This design was run with a modified .lib file in place of the original IHP SG13G2 PDK's. Gate delays, capacitances and power were changed (see the excerpt below), so these are not the results of the original IHP SG13G2. The PDK's .lef, .gds and wire RC files are unchanged.

**src/rtl/mem_port_arbiter.sv**
```systemverilog
// mem_port_arbiter
//
// Shares one AXI4-Lite master port between three cache line-transfer
// requesters and breaks each line transfer into LINE_WORDS single-word
// AXI4-Lite transactions, one outstanding beat at a time.
//
// Requesters (i_req bit / grant bit):
//   [0] icache fill      - read,  address i_addr_i
//   [1] dcache fill      - read,  address i_addr_d
//   [2] dcache write-back - write, address i_addr_wb, data i_wb_data
// Fixed priority wb > dcache fill > icache fill. Requests are only looked at
// while idle. Once a transfer starts, its grant is held until its done pulse.
//
// Ports:
//   i_clk, i_arst          clock, synchronous active-high reset
//   i_req, i_addr_*        level requests and their line addresses
//   i_wb_data              write-back word at o_word_idx (combinational read)
//   o_grant                one-hot current owner, 0 when idle
//   o_word_idx             beat index within the line
//   o_fill_data, o_fill_we fill word for the owning cache (zero-latency R pass-through)
//   o_done                 one-hot, one-cycle completion pulse
//   AR/R, AW/W/B           AXI4-Lite master channels (strobes implied all ones)
//
// Optional feature (macro MEM_ARB_ERR_EN): adds o_err, a sticky flag set by any
// R or B handshake whose response is non-zero; cleared only by reset.

module mem_port_arbiter #(
    parameter int ADDR_W     = 32,
    parameter int LINE_WORDS = 4
) (
    input  logic                          i_clk,
    input  logic                          i_arst,
    input  logic [2:0]                    i_req,
    input  logic [ADDR_W-1:0]             i_addr_i,
    input  logic [ADDR_W-1:0]             i_addr_d,
    input  logic [ADDR_W-1:0]             i_addr_wb,
    input  logic [31:0]                   i_wb_data,
    output logic [2:0]                    o_grant,
    output logic [$clog2(LINE_WORDS)-1:0] o_word_idx,
    output logic [31:0]                   o_fill_data,
    output logic                          o_fill_we,
    output logic [2:0]                    o_done,
    output logic [ADDR_W-1:0]             o_araddr,
    output logic                          o_arvalid,
    input  logic                          i_arready,
    input  logic [31:0]                   i_rdata,
    input  logic [1:0]                    i_rresp,
    input  logic                          i_rvalid,
    output logic                          o_rready,
    output logic [ADDR_W-1:0]             o_awaddr,
    output logic                          o_awvalid,
    input  logic                          i_awready,
    output logic [31:0]                   o_wdata,
    output logic                          o_wvalid,
    input  logic                          i_wready,
    input  logic [1:0]                    i_bresp,
    input  logic                          i_bvalid,
    output logic                          o_bready
`ifdef MEM_ARB_ERR_EN
    ,
    output logic                          o_err
`endif
);

    localparam int IDX_W = $clog2(LINE_WORDS);
    localparam int OFF_W = IDX_W + 2;
    // Clears the byte-within-line bits so the latched base is line aligned.
    localparam logic [ADDR_W-1:0] BASE_MASK = ~ADDR_W'((1 << OFF_W) - 1);

    typedef enum logic [2:0] {
        IDLE,
        RD_ADDR,
        RD_DATA,
        WR_REQ,
        WR_RESP,
        DONE
    } state_t;

    state_t            state, state_nxt;
    logic [2:0]        grant, grant_nxt;
    logic [ADDR_W-1:0] base, base_nxt;
    logic [IDX_W-1:0]  idx, idx_nxt;
    logic              aw_ok, aw_ok_nxt;
    logic              w_ok, w_ok_nxt;
    logic [ADDR_W-1:0] beat_addr;
    logic              last_beat;

    // Base is line aligned, so OR-ing in the word offset equals base + idx*4.
    assign beat_addr = base | ADDR_W'({idx, 2'b00});
    assign last_beat = (idx == IDX_W'(LINE_WORDS - 1));

    always_ff @(posedge i_clk) begin
        if (i_arst) begin
            state <= IDLE;
            grant <= '0;
            base  <= '0;
            idx   <= '0;
            aw_ok <= 1'b0;
            w_ok  <= 1'b0;
        end else begin
            state <= state_nxt;
            grant <= grant_nxt;
            base  <= base_nxt;
            idx   <= idx_nxt;
            aw_ok <= aw_ok_nxt;
            w_ok  <= w_ok_nxt;
        end
    end

    always_comb begin
        state_nxt   = state;
        grant_nxt   = grant;
        base_nxt    = base;
        idx_nxt     = idx;
        aw_ok_nxt   = aw_ok;
        w_ok_nxt    = w_ok;

        o_grant     = grant;
        o_word_idx  = idx;
        o_fill_data = '0;
        o_fill_we   = 1'b0;
        o_done      = '0;
        o_araddr    = beat_addr;
        o_arvalid   = 1'b0;
        o_rready    = 1'b0;
        o_awaddr    = beat_addr;
        o_awvalid   = 1'b0;
        o_wdata     = i_wb_data;
        o_wvalid    = 1'b0;
        o_bready    = 1'b0;

        case (state)
            IDLE: begin
                idx_nxt   = '0;
                aw_ok_nxt = 1'b0;
                w_ok_nxt  = 1'b0;
                if (i_req[2]) begin
                    grant_nxt = 3'b100;
                    base_nxt  = i_addr_wb & BASE_MASK;
                    state_nxt = WR_REQ;
                end else if (i_req[1]) begin
                    grant_nxt = 3'b010;
                    base_nxt  = i_addr_d & BASE_MASK;
                    state_nxt = RD_ADDR;
                end else if (i_req[0]) begin
                    grant_nxt = 3'b001;
                    base_nxt  = i_addr_i & BASE_MASK;
                    state_nxt = RD_ADDR;
                end
            end

            RD_ADDR: begin
                o_arvalid = 1'b1;
                if (i_arready) begin
                    state_nxt = RD_DATA;
                end
            end

            RD_DATA: begin
                o_rready = 1'b1;
                if (i_rvalid) begin
                    o_fill_data = i_rdata;
                    o_fill_we   = 1'b1;
                    idx_nxt     = idx + IDX_W'(1);
                    state_nxt   = last_beat ? DONE : RD_ADDR;
                end
            end

            WR_REQ: begin
                // AW and W complete independently; each valid drops once its
                // own handshake has happened and the beat moves on when both have.
                o_awvalid = !aw_ok;
                o_wvalid  = !w_ok;
                if ((aw_ok || i_awready) && (w_ok || i_wready)) begin
                    aw_ok_nxt = 1'b0;
                    w_ok_nxt  = 1'b0;
                    state_nxt = WR_RESP;
                end else begin
                    aw_ok_nxt = aw_ok || i_awready;
                    w_ok_nxt  = w_ok || i_wready;
                end
            end

            WR_RESP: begin
                o_bready = 1'b1;
                if (i_bvalid) begin
                    idx_nxt   = idx + IDX_W'(1);
                    state_nxt = last_beat ? DONE : WR_REQ;
                end
            end

            DONE: begin
                o_done    = grant;
                grant_nxt = '0;
                state_nxt = IDLE;
            end

            default: begin
                state_nxt = IDLE;
                grant_nxt = '0;
            end
        endcase
    end

`ifdef MEM_ARB_ERR_EN
    logic err;

    always_ff @(posedge i_clk) begin
        if (i_arst) begin
            err <= 1'b0;
        end else if ((state == RD_DATA && i_rvalid && i_rresp != 2'b00) ||
                     (state == WR_RESP && i_bvalid && i_bresp != 2'b00)) begin
            err <= 1'b1;
        end
    end

    assign o_err = err;
`else
    // Responses are not acted on in this build.
    logic resp_unused;
    assign resp_unused = ^{i_rresp, i_bresp};
`endif

endmodule

```
**config.mk**
```make
export PLATFORM = ihp-sg13g2
export DESIGN_NAME = mem_port_arbiter
export DESIGN_NICKNAME = d
export VERILOG_FILES = /design/src/rtl/mem_port_arbiter.sv
export SDC_FILE = /design/constraint.sdc
export NUM_CORES = 1
export LEC_CHECK = 0
export BUFFER_PORTS_ARGS = -buffer_cell sg13g2_buf_2
export CAP_MARGIN = 10
export CORE_UTILIZATION = 45
export DETAILED_ROUTE_END_ITERATION = 10
export LIB_FILES = /design/modified/sg13g2_stdcell_typ_1p20V_25C.lib
export PLACE_DENSITY_LB_ADDON = 0.1
export SLEW_MARGIN = 10
export SYNTH_ARGS = -nofsm -noshare
export SYNTH_HDL_FRONTEND = slang
export SYNTH_SLANG_ARGS = --single-unit
```
**constraint.sdc**
```tcl
create_clock -name i_clk -period 2.3 [get_ports i_clk]
set_input_delay 0.23 -clock i_clk [delete_from_list [all_inputs] [get_ports i_clk]]
set_output_delay 0.23 -clock i_clk [all_outputs]
set_load 0.05 [all_outputs]
```
**ihp-sg13g2_excerpts/config.mk**
```make
# From ihp-sg13g2/config.mk (excerpt)
# A value set with ?= is a default, which the design's own settings replace.
export DONT_USE_CELLS += \
sg13g2_lgcp_1 \
sg13g2_sighold \
sg13g2_slgcp_1 \
sg13g2_dfrbp_2
export IO_PLACER_V ?= Metal2
export IO_PLACER_H ?= Metal3
export CORE_MARGIN ?= 17.5
export PLACE_DENSITY ?= 0.65
export MIN_ROUTING_LAYER    ?= Metal2
export MAX_ROUTING_LAYER    ?= Metal5
```
**ihp-sg13g2_excerpts/tech.lef**
```lef
# From ihp-sg13g2/lef/sg13g2_tech.lef (excerpt)
LAYER Metal1
  TYPE ROUTING ;
  DIRECTION HORIZONTAL ;
  PITCH 0.42 ;
  WIDTH 0.16 ;
END Metal1
LAYER Metal2
  TYPE ROUTING ;
  DIRECTION VERTICAL ;
  PITCH 0.48 ;
  WIDTH 0.20 ;
END Metal2
LAYER Metal3
  TYPE ROUTING ;
  DIRECTION HORIZONTAL ;
  PITCH 0.42 ;
  WIDTH 0.20 ;
END Metal3
LAYER Metal4
  TYPE ROUTING ;
  DIRECTION VERTICAL ;
  PITCH 0.48 ;
  WIDTH 0.20 ;
END Metal4
LAYER Metal5
  TYPE ROUTING ;
  DIRECTION HORIZONTAL ;
  PITCH 0.42 ;
  WIDTH 0.20 ;
END Metal5
# From ihp-sg13g2/lef/sg13g2_stdcell.lef (excerpt)
SITE CoreSite
  CLASS CORE ;
  SIZE 0.48 BY 3.78 ;
END CoreSite
```
**ihp-sg13g2_excerpts/setRC.tcl**
```tcl
# From ihp-sg13g2/setRC.tcl (excerpt)
# kohm/um and pF/um, for estimates until the routed wires are extracted.
set_layer_rc -layer Metal2 -resistance 2.53519E-03 -capacitance 1.69121E-04
set_layer_rc -layer Metal3 -resistance 1.54329E-03 -capacitance 1.82832E-04
set_layer_rc -layer Metal4 -resistance 6.31424E-04 -capacitance 1.66454E-04
set_layer_rc -layer Metal5 -resistance 6.84051E-04 -capacitance 8.57431E-05
set_wire_rc -signal -resistance 2.07259E-03 -capacitance 1.73072E-04
set_wire_rc -clock -resistance 2.48603E-03 -capacitance 1.44812E-04
```
**ihp-sg13g2_excerpts/modified/cells.lib**
```liberty
/* modified .lib: these are not the original PDK's values */
/* An excerpt, not the whole library; the values are the modified ones that the flow read. Cells:
   for some kinds of gate, the type with the most instances after synthesis (run 1). Some cells of
   the worst setup path after layout (run 1) are included. Delay tables are given for some arcs of
   that path, cut to the rows and columns near its slews and loads. The other tables are samples,
   cut to their first index points. Other cells, attributes and tables are omitted. */
/* /design/modified/sg13g2_stdcell_typ_1p20V_25C.lib (modified) */
library (sg13g2_stdcell_typ_1p20V_25C) {
  delay_model : table_lookup;
  capacitive_load_unit (1,pf);
  leakage_power_unit : "1pW";
  time_unit : "1ns";
  voltage_unit : "1V";
  input_threshold_pct_fall : 50;
  input_threshold_pct_rise : 50;
  nom_voltage : 1.2;
  output_threshold_pct_fall : 50;
  output_threshold_pct_rise : 50;
  slew_lower_threshold_pct_fall : 20;
  slew_lower_threshold_pct_rise : 20;
  slew_upper_threshold_pct_fall : 80;
  slew_upper_threshold_pct_rise : 80;
  power_lut_template (POWER_7x7ds1) {
    variable_1 : input_transition_time;
    variable_2 : total_output_net_capacitance;
  }
  lu_table_template (TIMING_DELAY_7x7ds1) {
    variable_1 : input_net_transition;
    variable_2 : total_output_net_capacitance;
  }
  power_lut_template (passive_POWER_7x1ds1) {
    variable_1 : input_transition_time;
  }
  cell (sg13g2_a21oi_2) {
    area : 14.5152;
    cell_leakage_power : 160.262;
    pin (Y) {
      direction : "output";
      function : "!((A1*A2)+B1)";
      timing () {
        related_pin : "A1";
        timing_sense : negative_unate;
        timing_type : combinational;
        cell_rise (TIMING_DELAY_7x7ds1) {
          index_1 ("0.0186, 0.0966");
          index_2 ("0.001, 0.0468, 0.078");
          values ( \
            "0.0550691, 0.230291, 0.347013", \
            "0.0868143, 0.272052, 0.389367" \
          );
        }
      }
    }
    pin (A1) {
      direction : "input";
      capacitance : 0.00453417;
    }
    pin (A2) {
      direction : "input";
      capacitance : 0.00474262;
    }
    pin (B1) {
      direction : "input";
      capacitance : 0.00439929;
    }
  }
  cell (sg13g2_and2_1) {
    area : 9.072;
    cell_leakage_power : 82.566;
    pin (X) {
      direction : "output";
      function : "(A*B)";
      timing () {
        related_pin : "B";
        timing_sense : positive_unate;
        timing_type : combinational;
        cell_rise (TIMING_DELAY_7x7ds1) {
          index_1 ("0.0186, 0.0966");
          index_2 ("0.001, 0.0234");
          values ( \
            "0.0807854, 0.159266", \
            "0.116031, 0.195412" \
          );
        }
      }
    }
    pin (A) {
      direction : "input";
      capacitance : 0.00261884;
    }
    pin (B) {
      direction : "input";
      capacitance : 0.0026122;
    }
  }
  cell (sg13g2_buf_1) {
    area : 7.2576;
    cell_leakage_power : 87.1504;
    pin (X) {
      direction : "output";
      function : "A";
      internal_power () {
        related_pin : "A";
        rise_power (POWER_7x7ds1) {
          index_1 ("0.0186, 0.0966");
          index_2 ("0.001, 0.0234");
          values ( \
            "0.00954308, 0.0102278", \
            "0.00908989, 0.00965111" \
          );
        }
      }
    }
    pin (A) {
      direction : "input";
      capacitance : 0.00181071;
    }
  }
  cell (sg13g2_buf_2) {
    area : 9.072;
    pin (X) {
      direction : "output";
      function : "A";
      timing () {
        related_pin : "A";
        timing_sense : positive_unate;
        timing_type : combinational;
        cell_rise (TIMING_DELAY_7x7ds1) {
          index_1 ("0.0186, 0.0966");
          index_2 ("0.001, 0.0468");
          values ( \
            "0.0958768, 0.215805", \
            "0.159899, 0.281676" \
          );
        }
      }
    }
    pin (A) {
      direction : "input";
      capacitance : 0.00209541;
    }
  }
  cell (sg13g2_buf_4) {
    area : 14.5152;
    pin (X) {
      direction : "output";
      function : "A";
      timing () {
        related_pin : "A";
        timing_sense : positive_unate;
        timing_type : combinational;
        cell_rise (TIMING_DELAY_7x7ds1) {
          index_1 ("0.0186, 0.0966, 0.174");
          index_2 ("0.001, 0.0936, 0.156");
          values ( \
            "0.121175, 0.250467, 0.325745", \
            "0.192481, 0.323795, 0.398681", \
            "0.242938, 0.378481, 0.453078" \
          );
        }
      }
    }
    pin (A) {
      direction : "input";
      capacitance : 0.00296172;
    }
  }
  cell (sg13g2_dfrbpq_1) {
    area : 48.9888;
    cell_leakage_power : 296.099;
    pin (Q) {
      direction : "output";
      function : "IQ";
    }
    pin (CLK) {
      direction : "input";
      capacitance : 0.00213265;
      internal_power () {
        rise_power (passive_POWER_7x1ds1) {
          index_1 ("0.0186, 0.0966");
          values ( \
            "0.0122619, 0.0118332" \
          );
        }
      }
    }
    pin (D) {
      direction : "input";
      capacitance : 0.00109311;
    }
    pin (RESET_B) {
      direction : "input";
      capacitance : 0.00391673;
    }
    ff (IQ,IQN) {
      clear : "RESET_B'";
      clocked_on : "CLK";
      next_state : "D";
    }
  }
  cell (sg13g2_dfrbpq_2) {
    area : 50.8032;
    pin (Q) {
      direction : "output";
      function : "IQ";
      timing () {
        related_pin : "CLK";
        timing_sense : non_unate;
        timing_type : rising_edge;
        cell_rise (TIMING_DELAY_7x7ds1) {
          index_1 ("0.0186, 0.0966");
          index_2 ("0.001, 0.0468");
          values ( \
            "0.211024, 0.301449", \
            "0.258335, 0.348749" \
          );
        }
      }
    }
    pin (CLK) {
      direction : "input";
      capacitance : 0.00213988;
    }
    pin (D) {
      direction : "input";
      capacitance : 0.00109593;
    }
    pin (RESET_B) {
      direction : "input";
      capacitance : 0.00395065;
    }
    ff (IQ,IQN) {
      clear : "RESET_B'";
      clocked_on : "CLK";
      next_state : "D";
    }
  }
  cell (sg13g2_inv_1) {
    area : 5.4432;
    cell_leakage_power : 44.7323;
    pin (Y) {
      direction : "output";
      function : "!(A)";
      timing () {
        related_pin : "A";
        timing_sense : negative_unate;
        timing_type : combinational;
        cell_rise (TIMING_DELAY_7x7ds1) {
          index_1 ("0.0186, 0.0966");
          index_2 ("0.001, 0.0234");
          values ( \
            "0.0298188, 0.123101", \
            "0.0577584, 0.1847" \
          );
        }
      }
    }
    pin (A) {
      direction : "input";
      capacitance : 0.00209324;
    }
  }
  cell (sg13g2_mux2_1) {
    area : 18.144;
    cell_leakage_power : 199.535;
    pin (X) {
      direction : "output";
      function : "(!S*A0)+(S*A1)";
      timing () {
        related_pin : "A0";
        timing_sense : positive_unate;
        timing_type : combinational;
        cell_rise (TIMING_DELAY_7x7ds1) {
          index_1 ("0.0186, 0.0966, 0.174");
          index_2 ("0.001, 0.0234, 0.039");
          values ( \
            "0.114311, 0.216491, 0.280719", \
            "0.165695, 0.268357, 0.332724", \
            "0.200662, 0.304616, 0.36919" \
          );
        }
      }
      internal_power () {
        related_pin : "S";
        rise_power (POWER_7x7ds1) {
          index_1 ("0.0186, 0.0966");
          index_2 ("0.001, 0.0234");
          values ( \
            "0.0108014, 0.0112543", \
            "0.0106927, 0.0111226" \
          );
        }
      }
    }
    pin (A0) {
      direction : "input";
      capacitance : 0.0025303;
    }
    pin (A1) {
      direction : "input";
      capacitance : 0.002625;
    }
    pin (S) {
      direction : "input";
      capacitance : 0.00459578;
    }
  }
  cell (sg13g2_nand2_1) {
    area : 7.2576;
    cell_leakage_power : 64.184;
    pin (Y) {
      direction : "output";
      function : "!(A*B)";
    }
    pin (A) {
      direction : "input";
      capacitance : 0.00245304;
    }
    pin (B) {
      direction : "input";
      capacitance : 0.0025314;
    }
  }
  cell (sg13g2_nand2b_2) {
    area : 14.5152;
    pin (Y) {
      direction : "output";
      function : "!(!A_N*B)";
      timing () {
        related_pin : "B";
        timing_sense : negative_unate;
        timing_type : combinational;
        cell_fall (TIMING_DELAY_7x7ds1) {
          index_1 ("0.0186, 0.0966, 0.174");
          index_2 ("0.001, 0.0468");
          values ( \
            "0.0294213, 0.138133", \
            "0.0519468, 0.182302", \
            "0.0644604, 0.220693" \
          );
        }
      }
    }
    pin (A_N) {
      direction : "input";
      capacitance : 0.00186973;
    }
    pin (B) {
      direction : "input";
      capacitance : 0.00477331;
    }
  }
  cell (sg13g2_nor2_1) {
    area : 7.2576;
    cell_leakage_power : 63.8511;
    pin (Y) {
      direction : "output";
      function : "!(A+B)";
      timing () {
        related_pin : "B";
        timing_sense : negative_unate;
        timing_type : combinational;
        cell_rise (TIMING_DELAY_7x7ds1) {
          index_1 ("0.0966, 0.174, 0.3294");
          index_2 ("0.001, 0.0234, 0.039");
          values ( \
            "0.0624006, 0.217411, 0.313918", \
            "0.0756214, 0.253, 0.350884", \
            "0.0936642, 0.315507, 0.42351" \
          );
        }
      }
    }
    pin (A) {
      direction : "input";
      capacitance : 0.00273661;
    }
    pin (B) {
      direction : "input";
      capacitance : 0.00262715;
    }
  }
  cell (sg13g2_o21ai_1) {
    area : 9.072;
    cell_leakage_power : 78.5168;
    pin (Y) {
      direction : "output";
      function : "!((A1+A2)*B1)";
      timing () {
        related_pin : "A1";
        timing_sense : negative_unate;
        timing_type : combinational;
        cell_rise (TIMING_DELAY_7x7ds1) {
          index_1 ("0.0186, 0.0966");
          index_2 ("0.001, 0.0234");
          values ( \
            "0.0701836, 0.234808", \
            "0.100116, 0.268834" \
          );
        }
      }
    }
    pin (A1) {
      direction : "input";
      capacitance : 0.00330412;
    }
    pin (A2) {
      direction : "input";
      capacitance : 0.00327379;
    }
    pin (B1) {
      direction : "input";
      capacitance : 0.00314544;
    }
  }
  cell (sg13g2_or2_1) {
    area : 9.072;
    cell_leakage_power : 62.0433;
    pin (X) {
      direction : "output";
      function : "(A+B)";
      timing () {
        related_pin : "A";
        timing_sense : positive_unate;
        timing_type : combinational;
        cell_rise (TIMING_DELAY_7x7ds1) {
          index_1 ("0.0186, 0.0966, 0.174");
          index_2 ("0.001, 0.0234, 0.039");
          values ( \
            "0.0884957, 0.192075, 0.260265", \
            "0.146843, 0.251244, 0.319517", \
            "0.18447, 0.290236, 0.358445" \
          );
        }
      }
    }
    pin (A) {
      direction : "input";
      capacitance : 0.00224656;
    }
    pin (B) {
      direction : "input";
      capacitance : 0.00209038;
    }
  }
  cell (sg13g2_tiehi) {
    area : 7.2576;
    cell_leakage_power : 30.1944;
    pin (L_HI) {
      direction : "output";
      function : "1";
    }
  }
}
```
The following results are with the modified .lib, not the original.
Word-level counts from Yosys, hierarchy flattened
Index checks and enable logic that the tools add are counted.
{ "word_totals": {"wordCells": 67, "out_inout_bits": 142, "regBits": 42, "inputBits": 174} }
{ "op_classes": {"reduce_logical": 14, "n_mux": 33, "add_sub_neg": 1, "n_bitwise": 2, "eq_ne": 11} }
{ "ops": {"columns": ["op", "count"], "rows": [
  ["32-bit two-way mux", 5],
  ["3-bit two-way mux", 12],
  ["32-bit by 4-bit bitwise OR with 32-bit output", 1],
  ["3-bit one-hot mux with 5 select lines", 1],
  ["1-bit two-way mux", 9],
  ["2-bit inequality test (second input constant)", 4],
  ["3-bit by 2-bit == test with 1-bit output (second input constant)", 2],
  ["3-bit == test (second input constant)", 2],
  ["2-bit one-hot mux with 3 select lines", 1],
  ["3-bit one-hot mux with 2 select lines", 1],
  ["3-bit nonzero test", 2],
  ["5-bit AND reduction", 1],
  ["2-bit two-way mux", 2],
  ["4-bit inequality test (second input constant)", 1],
  ["1-bit one-hot mux with 2 select lines", 2],
  ["2-bit AND reduction", 2],
  ["4-bit OR reduction", 1],
  ["3-bit by 1-bit == test with 1-bit output (second input constant)", 1],
  ["3-bit zero test", 1],
  ["3-bit AND reduction", 1],
  ["2-bit by 1-bit adder with 2-bit output (second input constant)", 1],
  ["2-bit == test (second input constant)", 1],
  ["1-bit zero test", 2],
  ["1-bit logical OR", 2],
  ["other kinds (3)", 3]
]} }

Depth between registers and ports, before layout
Gate-level depths: netlist (run 1).
{ "depth": {"word_depth": 4, "mapped_depth": 7, "mapped_depth_nobuf": 4} }

Worst setup path before layout (run 1)
OpenSTA, ideal clock, no wires.
{ "synth_path": {"kind": "register to output", "from": "register state[1]", "to": "output port o_fill_data[22]", "required_time_ns": 2.070, "t_arrival_ns": 1.660, "stages_incl_launch_ff": 8, "slack_ns": 0.410, "path_buffers": 3, "cell_sequence": "dfrbpq_1 -> buf_8 -> nand2b_2 -> nor2_1 -> and2_1 -> buf_4 -> buf_8 -> and2_1"} }
{ "synth_via": {"elab_chain_len": 2} }
{ "synth_rtl": {"columns": ["element", "line", "source"], "rows": [
  ["from (decl)", "79", "state_t state, state_nxt;"],
  ["from (signal assigned)", "101", "state <= state_nxt;"],
  ["3-bit by 2-bit == test with 1-bit output", "132", "case (state)"],
  ["32-bit two-way mux", "132", null],
  ["to (decl)", "40", "output logic [31:0] o_fill_data,"]
]} }
No other way between the ends.

Final worst setup path (run 1)
{ "layout_path": {"from": "register state[1]", "to": "output port o_fill_data[5]"} }
Same word-level chain as after synthesis.

The excerpt's cells in the synthesized netlist (run 1)
{ "synth_cell_usage": {"columns": ["lib_cell", "count", "area_um2"], "rows": [
  ["buf_1", 76, 551.6],
  ["mux2_1", 59, 1070.5],
  ["nand2_1", 43, 312.1],
  ["dfrbpq_1", 38, 1861.6],
  ["and2_1", 37, 335.7],
  ["a21oi_2", 20, 290.3],
  ["nor2_1", 12, 87.1],
  ["o21ai_1", 7, 63.5],
  ["inv_1", 6, 32.7],
  ["buf_2", 5, 45.4],
  ["or2_1", 5, 45.4],
  ["buf_4", 2, 29.0],
  ["nand2b_2", 1, 14.5],
  ["tiehi", 1, 7.3],
  ["other types (16)", 92, 1143.1],
  ["total", 404, 5889.5]
]} }

Slew, load and delay along the final worst setup path (run 1)
Extracted parasitics: loads include the wires, and delays are computed at the effective capacitance, not at the whole load.
{ "layout_launch": {"kind": "register to output", "launch_clock_arrival_ns": 0.3903} }
{ "layout_arcs": {"columns": ["lib_cell", "pins", "edges", "input_wire_delay_ns", "input_slew_ns", "load_cap_pF", "arc_delay_ns"], "rows": [
  ["dfrbpq_2", "CLK -> Q", "rise -> rise", 0.0000, 0.0645, 0.0387, 0.3130],
  ["nand2b_2", "B -> Y", "rise -> fall", 0.0001, 0.1115, 0.0269, 0.1307],
  ["nor2_1", "B -> Y", "fall -> rise", 0.0001, 0.1108, 0.0058, 0.0990],
  ["and2_1", "B -> X", "rise -> rise", 0.0000, 0.0875, 0.0186, 0.1739],
  ["buf_4", "A -> X", "rise -> rise", 0.0002, 0.0980, 0.0310, 0.2358],
  ["buf_2", "A -> X", "rise -> rise", 0.0004, 0.0828, 0.0221, 0.2043],
  ["and2_1", "B -> X", "rise -> rise", 0.0003, 0.0960, 0.0055, 0.1316],
  ["buf_4", "A -> X", "rise -> rise", 0.0001, 0.0414, 0.0548, 0.2167]
]} }
{ "layout_capture": {"t_arrival_ns": 1.8976, "required_time_ns": 2.0700, "slack_ns": 0.1724} }

The following results are with the modified .lib, not the original.
==> impl_results.rst, run 1 <==
.. list-table::
   :header-rows: 1

   * - Metric
     - Value
   * - Top cell type's share of synthesized area
     - 31.6%
   * - Vias in the first global route
     - 3399
   * - Initial antenna violation count
     - 0
   * - Clock transition at path regs
     - 70 ps
   * - Die Y-Extent
     - 149 um
   * - Final count of pins violating max slew
     - 0
   * - Least-Margin Pin Slew
     - 366 ps
   * - Placed Area
     - 7590 um2
   * - Startpoint kind of the worst setup timing path
     - flop
   * - Num tapcells
     - 0
   * - Area of the die
     - 22300 um2
   * - Setup crit end kind
     - primary output
   * - Worst clock skew on the final layout
     - 5.37 ps
   * - Type of the tightest min-delay check
     - in2reg
   * - Number of nets at the end of the flow
     - 801
   * - Sequential cell area
     - 1860 um2
   * - Primary flip-flop cell chosen by synthesis mapping
     - dfrbpq_1
   * - Cell variety after synth
     - 30
   * - Area of the mapped netlist
     - 5890 um2
   * - Total of buffers placed on input and output ports
     - 231
   * - Total number of H-tree levels
     - 3
   * - Most frequent cell after synthesis
     - buf_1
   * - Maximum clock frequency
     - 470 MHz
   * - Routed length per placed instance
     - 25.3 um
   * - CP peak stage delay
     - 310 ps
   * - Sink Count
     - 38
   * - Main area contributors after synthesis
     - dfrbpq_1 (32%), mux2_1 (18%), buf_1 (9.4%), and2_1 (5.7%), nand2_1 (5.3%)
   * - Row count
     - 29
   * - Largest buffer count on any clock path
     - 2
   * - Post-route insts no fill
     - 627
   * - Critical path's top delay family
     - buffers and inverters
   * - Warnings, synthesis
     - 1
   * - Startpoint of the most critical hold path
     - i_arst
   * - Vias
     - 3165
   * - Shortest clock period the worst path allows after layout
     - 2130 ps
   * - Relative slew slack
     - 85.4%
   * - Capturing point of the worst reg2reg path
     - base[19]$_SDFFE_PP0P_
   * - Cell depth of the worst min-delay path
     - 2
   * - Average instance area after synthesis
     - 14.6 um2
   * - Source of the worst register-to-register timing path
     - state[0]$_SDFFE_PP0P_
   * - Routability-driven placement congestion ratio
     - 0.529
   * - Global route total overflow
     - 0
   * - Worst-path cell with the longest stage delay
     - dfrbpq_2
   * - Final design area excluding fillers
     - 7810 um2
   * - Share of layout cells above drive strength 1
     - 46.6%
   * - Portion of the post-synthesis area used by sequential elements
     - 31.6%
   * - DRC errors left
     - 0
   * - Setup slack after layout
     - 172 ps
   * - Top cells by instance count after synthesis
     - buf_1 (76), mux2_1 (59), nand2_1 (43), dfrbpq_1 (38), and2_1 (37)
   * - Leading area contributor after synthesis
     - dfrbpq_1
   * - Terminating pin of the worst hold path
     - base[4]$_SDFFE_PP0P_
   * - Total CTS buffers
     - 9
   * - Number of search-and-repair iterations in the first detailed-routing pass
     - 4
   * - Register-to-register setup slack
     - 380 ps
   * - Hold-fix buffer count after cts
     - 0
   * - Final hold violation count
     - 0
   * - # diodes
     - 0
   * - Number of instances in the placed design
     - 616
   * - Post-detailed-routing wire length
     - 15900 um
   * - Initial cell density of the core
     - 47.2%
   * - Post-synthesis sequential element count
     - 38
   * - Area of the multi-input gates
     - 3030 um2
   * - Max-fanout violation count
     - 0
   * - Overall Global Routing Usage
     - 9.12%
   * - Violation count after the first detailed-route iteration
     - 138
   * - Final antenna-violating net count
     - 0
   * - Outcome
     - complete, no violations
   * - Maximum VDD drop
     - 6.34 mV
   * - Worst-case setup slack after placement
     - 306 ps
   * - Final count of negative-setup-slack endpoints
     - 0
   * - X dimension of the die
     - 149 um
   * - DPL Wire Length
     - 13600 um
   * - PD cells
     - 478 nW/um2
   * - Reported leakage power
     - 0.196 uW
   * - CTS tree
     - built
   * - Critical path class
     - reg2out
   * - Critical Path RT
     - 2070 ps
   * - Skew-Pair Late Insertion Delay
     - 400 ps
   * - Final cycle utilization of the critical path
     - 92.5%
   * - Cell chain of the critical path
     - nand2b_2, nor2_1, and2_1, buf_4, buf_2, and2_1, buf_4
   * - Post-Syn Instances
     - 404
   * - Wire length of the first global-routing pass
     - 22900 um
   * - Layout Utilization
     - 62.6%
   * - Crit path buf inv count
     - 3
   * - Post-CTS Setup Repair Bufs
     - 0
   * - Synthesis-to-layout area growth
     - 32.6%
   * - Std-Cell Core Area
     - 12500 um2
   * - Post-DR vias/cell
     - 5.05
   * - Root buffer selected by CTS
     - buf_4
   * - Worst r2r path cells
     - 6
   * - Number of top-level design ports
     - 316
   * - Max-Cap Viols
     - 0
   * - Layout fillers
     - 732
   * - Arrival time of data at the critical path endpoint
     - 1900 ps
   * - Largest fanout on the critical path
     - 8
   * - Setup tns final
     - 0 ps
   * - Pin count of the biggest net entering global routing
     - 9
## repair_timing
item                                    4_1_cts  5_1_grt
gates resized for setup                       5       10
endpoints found under the hold margin         0        0
cloned                                        0        0
endpoints found under the setup margin       17       17
## power by group
group | switching [uW] | internal (uW) | total [uW]
logic | 1180 | 830 | 2010
registers | 93.2 | 1260 | 1350
clock network | 133 | 240 | 374
## layer usage
| layer | track usage [%] | wire length, um | vias to the layer above |
|---|---|---|---|
| Metal4 | 0.0825 | 163 | 0 |
| Metal2 | 24.2 | 9310 | 1418 |
| Metal3 | 13.4 | 6390 | 47 |
| Metal1 | - | - | 1700 |
| Metal5 | 0 | 0 | - |
## state kept, by name, summed over array words and instances, names as in the netlist
register,count
aw_ok,1
base,28
o_grant,3
o_word_idx,2
state,3
w_ok,1
## worst max path at each step
stage	from	to	slack, ps	cells past startpoint
3_3_place_gp	state[1]$_SDFFE_PP0P_	o_fill_data[29]	370	7
2_1_floorplan	state[1]$_SDFFE_PP0P_	o_fill_data[22]	410	7
3_5_place_dp	state[1]$_SDFFE_PP0P_	o_fill_data[24]	310	7
5_1_grt	state[1]$_SDFFE_PP0P_	o_fill_data[7]	-0.1	7
4_1_cts	state[1]$_SDFFE_PP0P_	o_fill_data[5]	30	7
6_report	state[1]$_SDFFE_PP0P_	o_fill_data[5]	170	7
## cell families (layout without fill, tap and decap cells)
family                 Yosys count  count (layout)  synth area share [%]
multiplexers                    59              59                  18.2
other                            2              42                 0.246
AO/OA/AOI/OAI                   52              52                  10.3
AND/OR/NAND/NOR                152             152                  23.0
buffers and inverters          101             284                  16.7
flip-flops                      38              38                  31.6
## final cells by class
class,count,area share [%]
multi-input combinational,263,38.8
tie,42,3.90
clock buffer,9,1.67
sequential,38,23.9
timing repair buffer,267,31.2
inverter,6,0.418
clock inverter,2,0.139
## cell usage in the layout (no fill, tap or decap), types with 5 or more instances in the layout
cell type,netlist,final
buf_2,5,230
mux2_1,59,59
nand2_1,43,43
tiehi,1,38
and2_1,37,37
dfrbpq_1,38,37
buf_1,76,27
nand2_2,20,20
a21oi_2,20,20
a21oi_1,19,19
buf_4,2,18
nor2_1,12,12
nor3_1,10,10
inv_1,6,8
nand3_1,7,7
o21ai_1,7,7
or2_1,5,5
## through the flow
step / hold slack, ps / power, uW
2_1_floorplan: 353 / 3140
3_3_place_gp: 365 / 3340
3_5_place_dp: 370 / 3370
4_1_cts: 83.2 / 3750
5_1_grt: 65.2 / 3920
6_report: 82.9 / 3730
Power figures use the tool's default switching activity.
==> inputs of run 2 (changes only) <==
- REMOVE_ABC_BUFFERS: unset -> 1
The following results are with the modified .lib, not the original.
==> impl_results.rst, run 2 (synthesis gave the netlist of run 1 again) <==
.. list-table::
   :header-rows: 1

   * - Metric
     - Value
   * - Initial antenna violation count
     - 0 (unchanged)
   * - Global route total overflow
     - 0 (unchanged)
   * - Row count
     - 29 (unchanged)
   * - Number of top-level design ports
     - 316 (unchanged)
   * - Total number of H-tree levels
     - 3 (unchanged)
   * - Critical Path Source
     - state[1]$_SDFFE_PP0P_ (unchanged)
   * - Reported leakage power
     - 0.198 uW (was 0.196 uW)
   * - Critical path's top delay family
     - simple AND/OR/NAND/NOR gates (was buffers and inverters)
   * - Total CTS buffers
     - 9 (unchanged)
   * - Post-detailed-routing wire length
     - 17500 um (was 15900 um)
   * - Shortest clock period the worst path allows after layout
     - 2060 ps (was 2130 ps)
   * - Overall Global Routing Usage
     - 10.2% (was 9.12%)
   * - Largest buffer count on any clock path
     - 2 (unchanged)
   * - Arrival time of data at the critical path endpoint
     - 1830 ps (was 1900 ps)
   * - Switching Share
     - 38.0% (was 37.6%)
   * - Proportion of power drawn by the clock network
     - 10.0% (about the same)
   * - GR peak layer
     - Metal2 (unchanged)
   * - Vias in the first global route
     - 3367 (was 3399)
   * - X dimension of the die
     - 149 um (unchanged)
   * - Area of the multi-input gates
     - 3030 um2 (unchanged)
   * - Final count of negative-setup-slack endpoints
     - 0 (unchanged)
   * - Final design area excluding fillers
     - 7780 um2 (was 7810 um2)
   * - GR Layer Usage Metal3
     - 17.0% (was 13.4%)
   * - Final cycle utilization of the critical path
     - 89.6% (was 92.5%)
   * - Critical Path RT
     - 2070 ps (about the same)
   * - Root buffer selected by CTS
     - buf_4 (unchanged)
   * - Outcome
     - complete, no violations (unchanged)
   * - Vias
     - 3207 (was 3165)
   * - Least-Margin Pin Slew
     - 374 ps (was 366 ps)
   * - Worst clock skew on the final layout
     - 4.65 ps (was 5.37 ps)
   * - # diodes
     - 0 (unchanged)
   * - Number of search-and-repair iterations in the first detailed-routing pass
     - 4 (unchanged)
   * - Number of nets at the end of the flow
     - 807 (was 801)
   * - Routed length per placed instance
     - 27.7 um (was 25.3 um)
   * - Detail Route Metal3 WL
     - 7990 um (was 6390 um)
   * - Metal2 Resource Use GR
     - 24.3% (was 24.2%)
   * - CP peak stage delay
     - 340 ps (was 310 ps)
   * - Maximum VDD drop
     - 8.52 mV (was 6.34 mV)
   * - Sequential share of power
     - 36.1% (was 36.2%)
   * - Maximum clock frequency
     - 485 MHz (was 470 MHz)
   * - Largest fanout on the critical path
     - 8 (unchanged)
   * - Post-DR vias/cell
     - 5.07 (was 5.05)
   * - Internal power of the cells
     - 2320 uW (was 2330 uW)
   * - Violation count after the first detailed-route iteration
     - 139 (was 138)
   * - Sequential cell area
     - 1860 um2 (about the same)
   * - Cell chain of the critical path
     - nand2b_2, nor2_1, and2_1, buf_2, and2_1, buf_2 (was nand2b_2, nor2_1, and2_1, buf_4, buf_2, and2_1, buf_4)
   * - Startpoint kind of the worst setup timing path
     - flop (unchanged)
   * - Final count of pins violating max slew
     - 0 (unchanged)
   * - CTS tree
     - built (unchanged)
   * - Type of the tightest min-delay check
     - in2reg (unchanged)
   * - Setup crit end kind
     - primary output (unchanged)
   * - Share of layout cells above drive strength 1
     - 45.5% (was 46.6%)
   * - Portion of total power attributed to combinational logic
     - 53.9% (was 53.8%)
   * - Register with the highest flop count
     - base (unchanged)
   * - Setup tns final
     - 0 ps (unchanged)
   * - Final hold violation count
     - 0 (unchanged)
   * - Critical path class
     - reg2out (unchanged)
   * - Max-fanout violation count
     - 0 (unchanged)
   * - Num tapcells
     - 0 (unchanged)
   * - DRC errors left
     - 0 (unchanged)
   * - Wire length of the first global-routing pass
     - 24800 um (was 22900 um)
   * - Worst-path cell with the longest stage delay
     - dfrbpq_1 (was dfrbpq_2)
   * - Initial cell density of the core
     - 47.2% (unchanged)
   * - Relative slew slack
     - 85.1% (was 85.4%)
   * - Synthesis-to-layout area growth
     - 32.1% (was 32.6%)
   * - RSZ-0062 raised after global routing
     - false
   * - Max reg flops
     - 28 (unchanged)
   * - Die Y-Extent
     - 149 um (unchanged)
   * - Most common cell after layout, fill and taps aside
     - buf_2 (unchanged)
   * - DRT Metal2 WL
     - 9280 um (was 9310 um)
   * - Total of buffers placed on input and output ports
     - 231 (unchanged)
   * - Routability-driven placement congestion ratio
     - 0.570 (was 0.529)
   * - Skew-Pair Late Insertion Delay
     - 410 ps (was 400 ps)
   * - PD cells
     - 481 nW/um2 (was 478 nW/um2)
   * - Placed Area
     - 7630 um2 (was 7590 um2)
   * - Source of the worst register-to-register timing path
     - state[1]$_SDFFE_PP0P_ (was state[0]$_SDFFE_PP0P_)
   * - Clock transition at path regs
     - 70 ps (about the same)
   * - Max-Cap Viols
     - 0 (unchanged)
   * - Layout fillers
     - 706 (was 732)
   * - DPL Wire Length
     - 15300 um (was 13600 um)
   * - GR Metal4 Demand/Resource
     - 0% (was 0.0825%)
   * - Startpoint of the most critical hold path
     - i_arst (unchanged)
   * - Metal4 Routed Length
     - 235 um (was 163 um)
   * - Switching power of the nets
     - 1420 uW (was 1400 uW)
   * - Pin count of the biggest net entering global routing
     - 9 (unchanged)
   * - Area of the die
     - 22300 um2 (unchanged)
   * - Sink Count
     - 38 (unchanged)
   * - Std-Cell Core Area
     - 12500 um2 (unchanged)
   * - Final antenna-violating net count
     - 0 (unchanged)
   * - Crit path buf inv count
     - 2 (was 3)
   * - Commonest cells after routing, fill and taps aside
     - buf_2 (236), mux2_1 (59), nand2_1 (43) (was buf_2 (230), mux2_1 (59), nand2_1 (43))
==> run 2: through the flow <==
| stage | hold slack (ps) | instances | setup slack [ps] | utilization (%) | power (uW) |
|---|---|---|---|---|---|
| after floorplan | 293 | 349 | 111 | - | 2580 |
| after global placement | 365 | 622 | 558 | 61.2 | 3370 |
| after detailed placement | 371 | 622 | 558 | 61.2 | 3400 |
| after CTS | 47.3 | 633 | 145 | 62.3 | 3760 |
| after global routing | 22.5 | 633 | 27.7 | 62.4 | 3930 |
| final | 58.9 | 633 | 239 | 62.4 | 3740 |
==> run 2: repair_timing <==
action | in CTS | in global routing
resized for setup | 0 | 4
hold buffers | 0 | 0
setup buffers | 0 | 0
setup endpoints to repair | 0 | 22
==> run 2: worst paths after layout <==
kind | cells past startpoint | to | slack, ps
hold / removal | 2 | base[16]$_SDFFE_PP0P_ | 60
hold reg to reg | 2 | base[20]$_SDFFE_PP0P_ | 390
setup / recovery | 6 | o_fill_data[12] | 240
setup reg to reg | 5 | state[1]$_SDFFE_PP0P_ | 530
==> run 2: metal layers <==
metal / vias to the layer above / share of wire (%)
Metal1: 1707 / -
Metal2: 1446 / 53
Metal3: 52 / 46
Metal4: 2 / 1.3
Metal5: - / 0.0057
==> run 2: power by group through the flow <==
stage          Combinational, uW  Clock, uW  Sequential (uW)
3_3_place_gp                1990          0             1370
5_1_grt                     2140        414             1370
3_5_place_dp                2020          0             1380
6_report                    2020        374             1350
4_1_cts                     2020        384             1360
2_1_floorplan                701          0             1880
==> run 2: area by class of cell <==
class,count,area share [%]
timing repair buffer,273,31.0
inverter,6,0.443
clock inverter,2,0.140
sequential,38,23.9
tie,42,3.92
clock buffer,9,1.68
multi-input combinational,263,38.9
==> inputs of run 3 (changes only) <==
- ABC_AREA: unset -> 1
- CORE_UTILIZATION: 45 -> 41
The following results are with the modified .lib, not the original.
==> impl_results.rst, run 3 <==
.. list-table::
   :header-rows: 1

   * - Metric
     - Value
   * - Final count of pins violating max slew
     - 0 (unchanged)
   * - Post-synthesis compound-gate area fraction
     - 21.2% (was 10.3%)
   * - Routed length per placed instance
     - 27.5 um (was 27.7 um)
   * - DRT Metal2 WL
     - 7550 um (was 9280 um)
   * - Wire length of the first global-routing pass
     - 23600 um (was 24800 um)
   * - Die Y-Extent
     - 144 um (was 149 um)
   * - Final count of negative-setup-slack endpoints
     - 0 (unchanged)
   * - Reported leakage power
     - 0.186 uW (was 0.198 uW)
   * - Vias in the first global route
     - 3229 (was 3367)
   * - Most common cell after layout, fill and taps aside
     - buf_2 (unchanged)
   * - Maximum clock frequency
     - 474 MHz (was 485 MHz)
   * - Routability-driven placement congestion ratio
     - 0.622 (was 0.570)
   * - Portion of total power attributed to combinational logic
     - 55.8% (was 53.9%)
   * - Setup crit end kind
     - primary output (unchanged)
   * - Hold-fix buffer count after cts
     - 0 (unchanged)
   * - CTS tree
     - built (unchanged)
   * - Worst clock skew on the final layout
     - 10.1 ps (was 4.65 ps)
   * - Area of the die
     - 20800 um2 (was 22300 um2)
   * - Mux cell area share after synthesis
     - 0% (was 18.2%)
   * - Worst-case setup slack after placement
     - 410 ps (was 558 ps)
   * - Max reg flops
     - 28 (unchanged)
   * - Maximum VDD drop
     - 5.79 mV (was 8.52 mV)
   * - Post-synthesis sequential element count
     - 38 (unchanged)
   * - Switching power of the nets
     - 1770 uW (was 1420 uW)
   * - Main area contributors after synthesis
     - dfrbpq_1 (38%), nor2b_1 (13%), buf_1 (12%), a221oi_1 (8.3%), o21ai_1 (5.6%) (was dfrbpq_1 (32%), mux2_1 (18%), buf_1 (9.4%), and2_1 (5.7%), nand2_1 (5.3%))
   * - Switching Share
     - 41.0% (was 38.0%)
   * - Root buffer selected by CTS
     - buf_4 (unchanged)
   * - Least-Margin Pin Slew
     - 300 ps (was 374 ps)
   * - Most frequent cell after synthesis
     - buf_1 (unchanged)
   * - Final antenna-violating net count
     - 0 (unchanged)
   * - Internal power of the cells
     - 2550 uW (was 2320 uW)
   * - Share of layout cells above drive strength 1
     - 43.2% (was 45.5%)
   * - Portion of the post-synthesis area used by sequential elements
     - 38.1% (was 31.6%)
   * - Sequential share of power
     - 35.6% (was 36.1%)
   * - RSZ-0062 raised after global routing
     - false (unchanged)
   * - Largest fanout on the critical path
     - 8 (unchanged)
   * - Synthesis-to-layout area growth
     - 42.1% (was 32.1%)
   * - X dimension of the die
     - 144 um (was 149 um)
   * - Type of the tightest min-delay check
     - in2reg (unchanged)
   * - Top cell type's share of synthesized area
     - 38.1% (was 31.6%)
   * - # diodes
     - 0 (unchanged)
   * - Critical path class
     - reg2out (unchanged)
   * - Average instance area after synthesis
     - 13.2 um2 (was 14.6 um2)
   * - Std-Cell Core Area
     - 11500 um2 (was 12500 um2)
   * - Register with the highest flop count
     - base (unchanged)
   * - Primary flip-flop cell chosen by synthesis mapping
     - dfrbpq_1 (unchanged)
   * - Startpoint kind of the worst setup timing path
     - flop (unchanged)
   * - Shortest clock period the worst path allows after layout
     - 2110 ps (was 2060 ps)
   * - Num tapcells
     - 0 (unchanged)
   * - Post-detailed-routing wire length
     - 16400 um (was 17500 um)
   * - Number of top-level design ports
     - 316 (unchanged)
   * - Skew-Pair Late Insertion Delay
     - 410 ps (about the same)
   * - Number of search-and-repair iterations in the first detailed-routing pass
     - 4 (unchanged)
   * - Clock transition at path regs
     - 70 ps (about the same)
   * - Cell variety after synth
     - 22 (was 30)
   * - Top cells by instance count after synthesis
     - buf_1 (79), nor2b_1 (68), dfrbpq_1 (38), o21ai_1 (30) (was buf_1 (76), mux2_1 (59), nand2_1 (43), dfrbpq_1 (38), and2_1 (37))
   * - Row count
     - 28 (was 29)
   * - Total of buffers placed on input and output ports
     - 231 (unchanged)
   * - Overall Global Routing Usage
     - 10.4% (was 10.2%)
   * - Critical Path RT
     - 2070 ps (about the same)
   * - Number of nets at the end of the flow
     - 769 (was 807)
   * - DRC errors left
     - 0 (unchanged)
   * - Setup tns final
     - 0 ps (unchanged)
   * - Violation count after the first detailed-route iteration
     - 136 (was 139)
   * - Metal4 Routed Length
     - 207 um (was 235 um)
   * - Max-fanout violation count
     - 0 (unchanged)
   * - Layout fillers
     - 698 (was 706)
   * - Post-route insts no fill
     - 595 (was 633)
   * - Initial antenna violation count
     - 0 (unchanged)
   * - Post-DR vias/cell
     - 5.11 (was 5.07)
   * - Largest buffer count on any clock path
     - 2 (unchanged)
   * - Commonest cells after routing, fill and taps aside
     - buf_2 (228), nor2b_1 (68), dfrbpq_1 (38), tiehi (38), buf_1 (31) (was buf_2 (236), mux2_1 (59), nand2_1 (43))
   * - Outcome
     - complete, no violations (unchanged)
   * - Global route total overflow
     - 0 (unchanged)
   * - Total CTS buffers
     - 9 (unchanged)
   * - Main combinational cell family by area after synthesis
     - simple AND/OR/NAND/NOR gates (unchanged)
   * - Area of the mapped netlist
     - 4890 um2 (was 5890 um2)
   * - Overall power after layout
     - 4310 uW (was 3740 uW)
   * - Share of synthesized cell area in and, or, nand and nor gates
     - 23.1% (was 23.0%)
   * - Proportion of power drawn by the clock network
     - 8.6% (was 10.0%)
   * - Number of instances in the placed design
     - 584 (was 622)
   * - Initial cell density of the core
     - 42.6% (was 47.2%)
   * - Post-Syn Instances
     - 369 (was 404)
   * - Final hold violation count
     - 0 (unchanged)
   * - Total number of H-tree levels
     - 3 (unchanged)
   * - Detail Route Metal3 WL
     - 7950 um (was 7990 um)
   * - DPL Wire Length
     - 14300 um (was 15300 um)
   * - Warnings, synthesis
     - 1 (unchanged)
   * - Pin count of the biggest net entering global routing
     - 9 (unchanged)
   * - Arrival time of data at the critical path endpoint
     - 1880 ps (was 1830 ps)
   * - Max-Cap Viols
     - 0 (unchanged)
   * - Relative slew slack
     - 88.0% (was 85.1%)
   * - Final cycle utilization of the critical path
     - 91.8% (was 89.6%)
   * - PD cells
     - 621 nW/um2 (was 481 nW/um2)
   * - Post-CTS Setup Repair Bufs
     - 0 (unchanged)
   * - Vias
     - 3042 (was 3207)
   * - Leading area contributor after synthesis
     - dfrbpq_1 (unchanged)
   * - Sink Count
     - 38 (unchanged)
   * - Share of the synthesized netlist area taken by xor and xnor gates
     - 0% (unchanged)
   * - Setup slack after layout
     - 188 ps (was 239 ps)
## run 3: what timing repair did
item	4_1_cts	5_1_grt
hold endpoints to repair	0	0
endpoints found under the setup margin	9	13
gates resized for setup	1	8
## run 3: final timing paths
| kind | start | end | slack [ps] | depth (start not counted) |
|---|---|---|---|---|
| max | state[2]$_SDFFE_PP0P_ | o_fill_data[24] | 190 | 8 |
| min | i_arst | aw_ok$_SDFFE_PP0P_ | 60 | 2 |
| max reg2reg | state[1]$_SDFFE_PP0P_ | base[7]$_SDFFE_PP0P_ | 550 | 7 |
| min reg2reg | o_grant[0]$_SDFFE_PP0P_ | o_grant[0]$_SDFFE_PP0P_ | 390 | 2 |
## run 3: final cells by class
class                      count  area, um2  area share [%]
inverter                      15       83.5            1.20
clock inverter                 2       10.9           0.157
multi-input combinational    224       2170            31.3
timing repair buffer         265       2380            34.3
clock buffer                   9        131            1.88
tie                           42        305            4.39
sequential                    38       1860            26.8
## run 3: worst max-delay path, stage by stage (launching register included)
cell and delay (ps):
dfrbpq_1 300, nor2_1 80, nand2_1 80, inv_1 110, nand2_2 120, buf_4 210
buf_2 210, nor2b_1 90, buf_2 280
## run 3: power groups by stage
stage	combinational, uW	clock, uW	sequential (uW)
3_3_place_gp	2390	0	1550
6_report	2410	369	1540
2_1_floorplan	677	0	2320
3_5_place_dp	2400	0	1560
5_1_grt	2540	406	1570
4_1_cts	2410	380	1540
## run 3: layer usage
metal   share of wire [%]  GRT usage, %
Metal2                 46          22.3
Metal3                 48          17.8
Metal4                1.3             0
Metal5                4.2          1.61
## run 3: kinds of logic after synthesis
family	after synthesis
simple gates	133
buf+inv	105
compound gates	91
flops	38
other cells	2
## run 3: stage by stage
step	utilization, %	instance area [um2]	hold WS, ps
3_3_place_gp	58.9	6760	356
5_1_grt	60.5	6940	42.3
6_report	60.5	6940	58.0
4_1_cts	60.1	6900	38.3
3_5_place_dp	58.9	6760	366
2_1_floorplan	-	4420	296
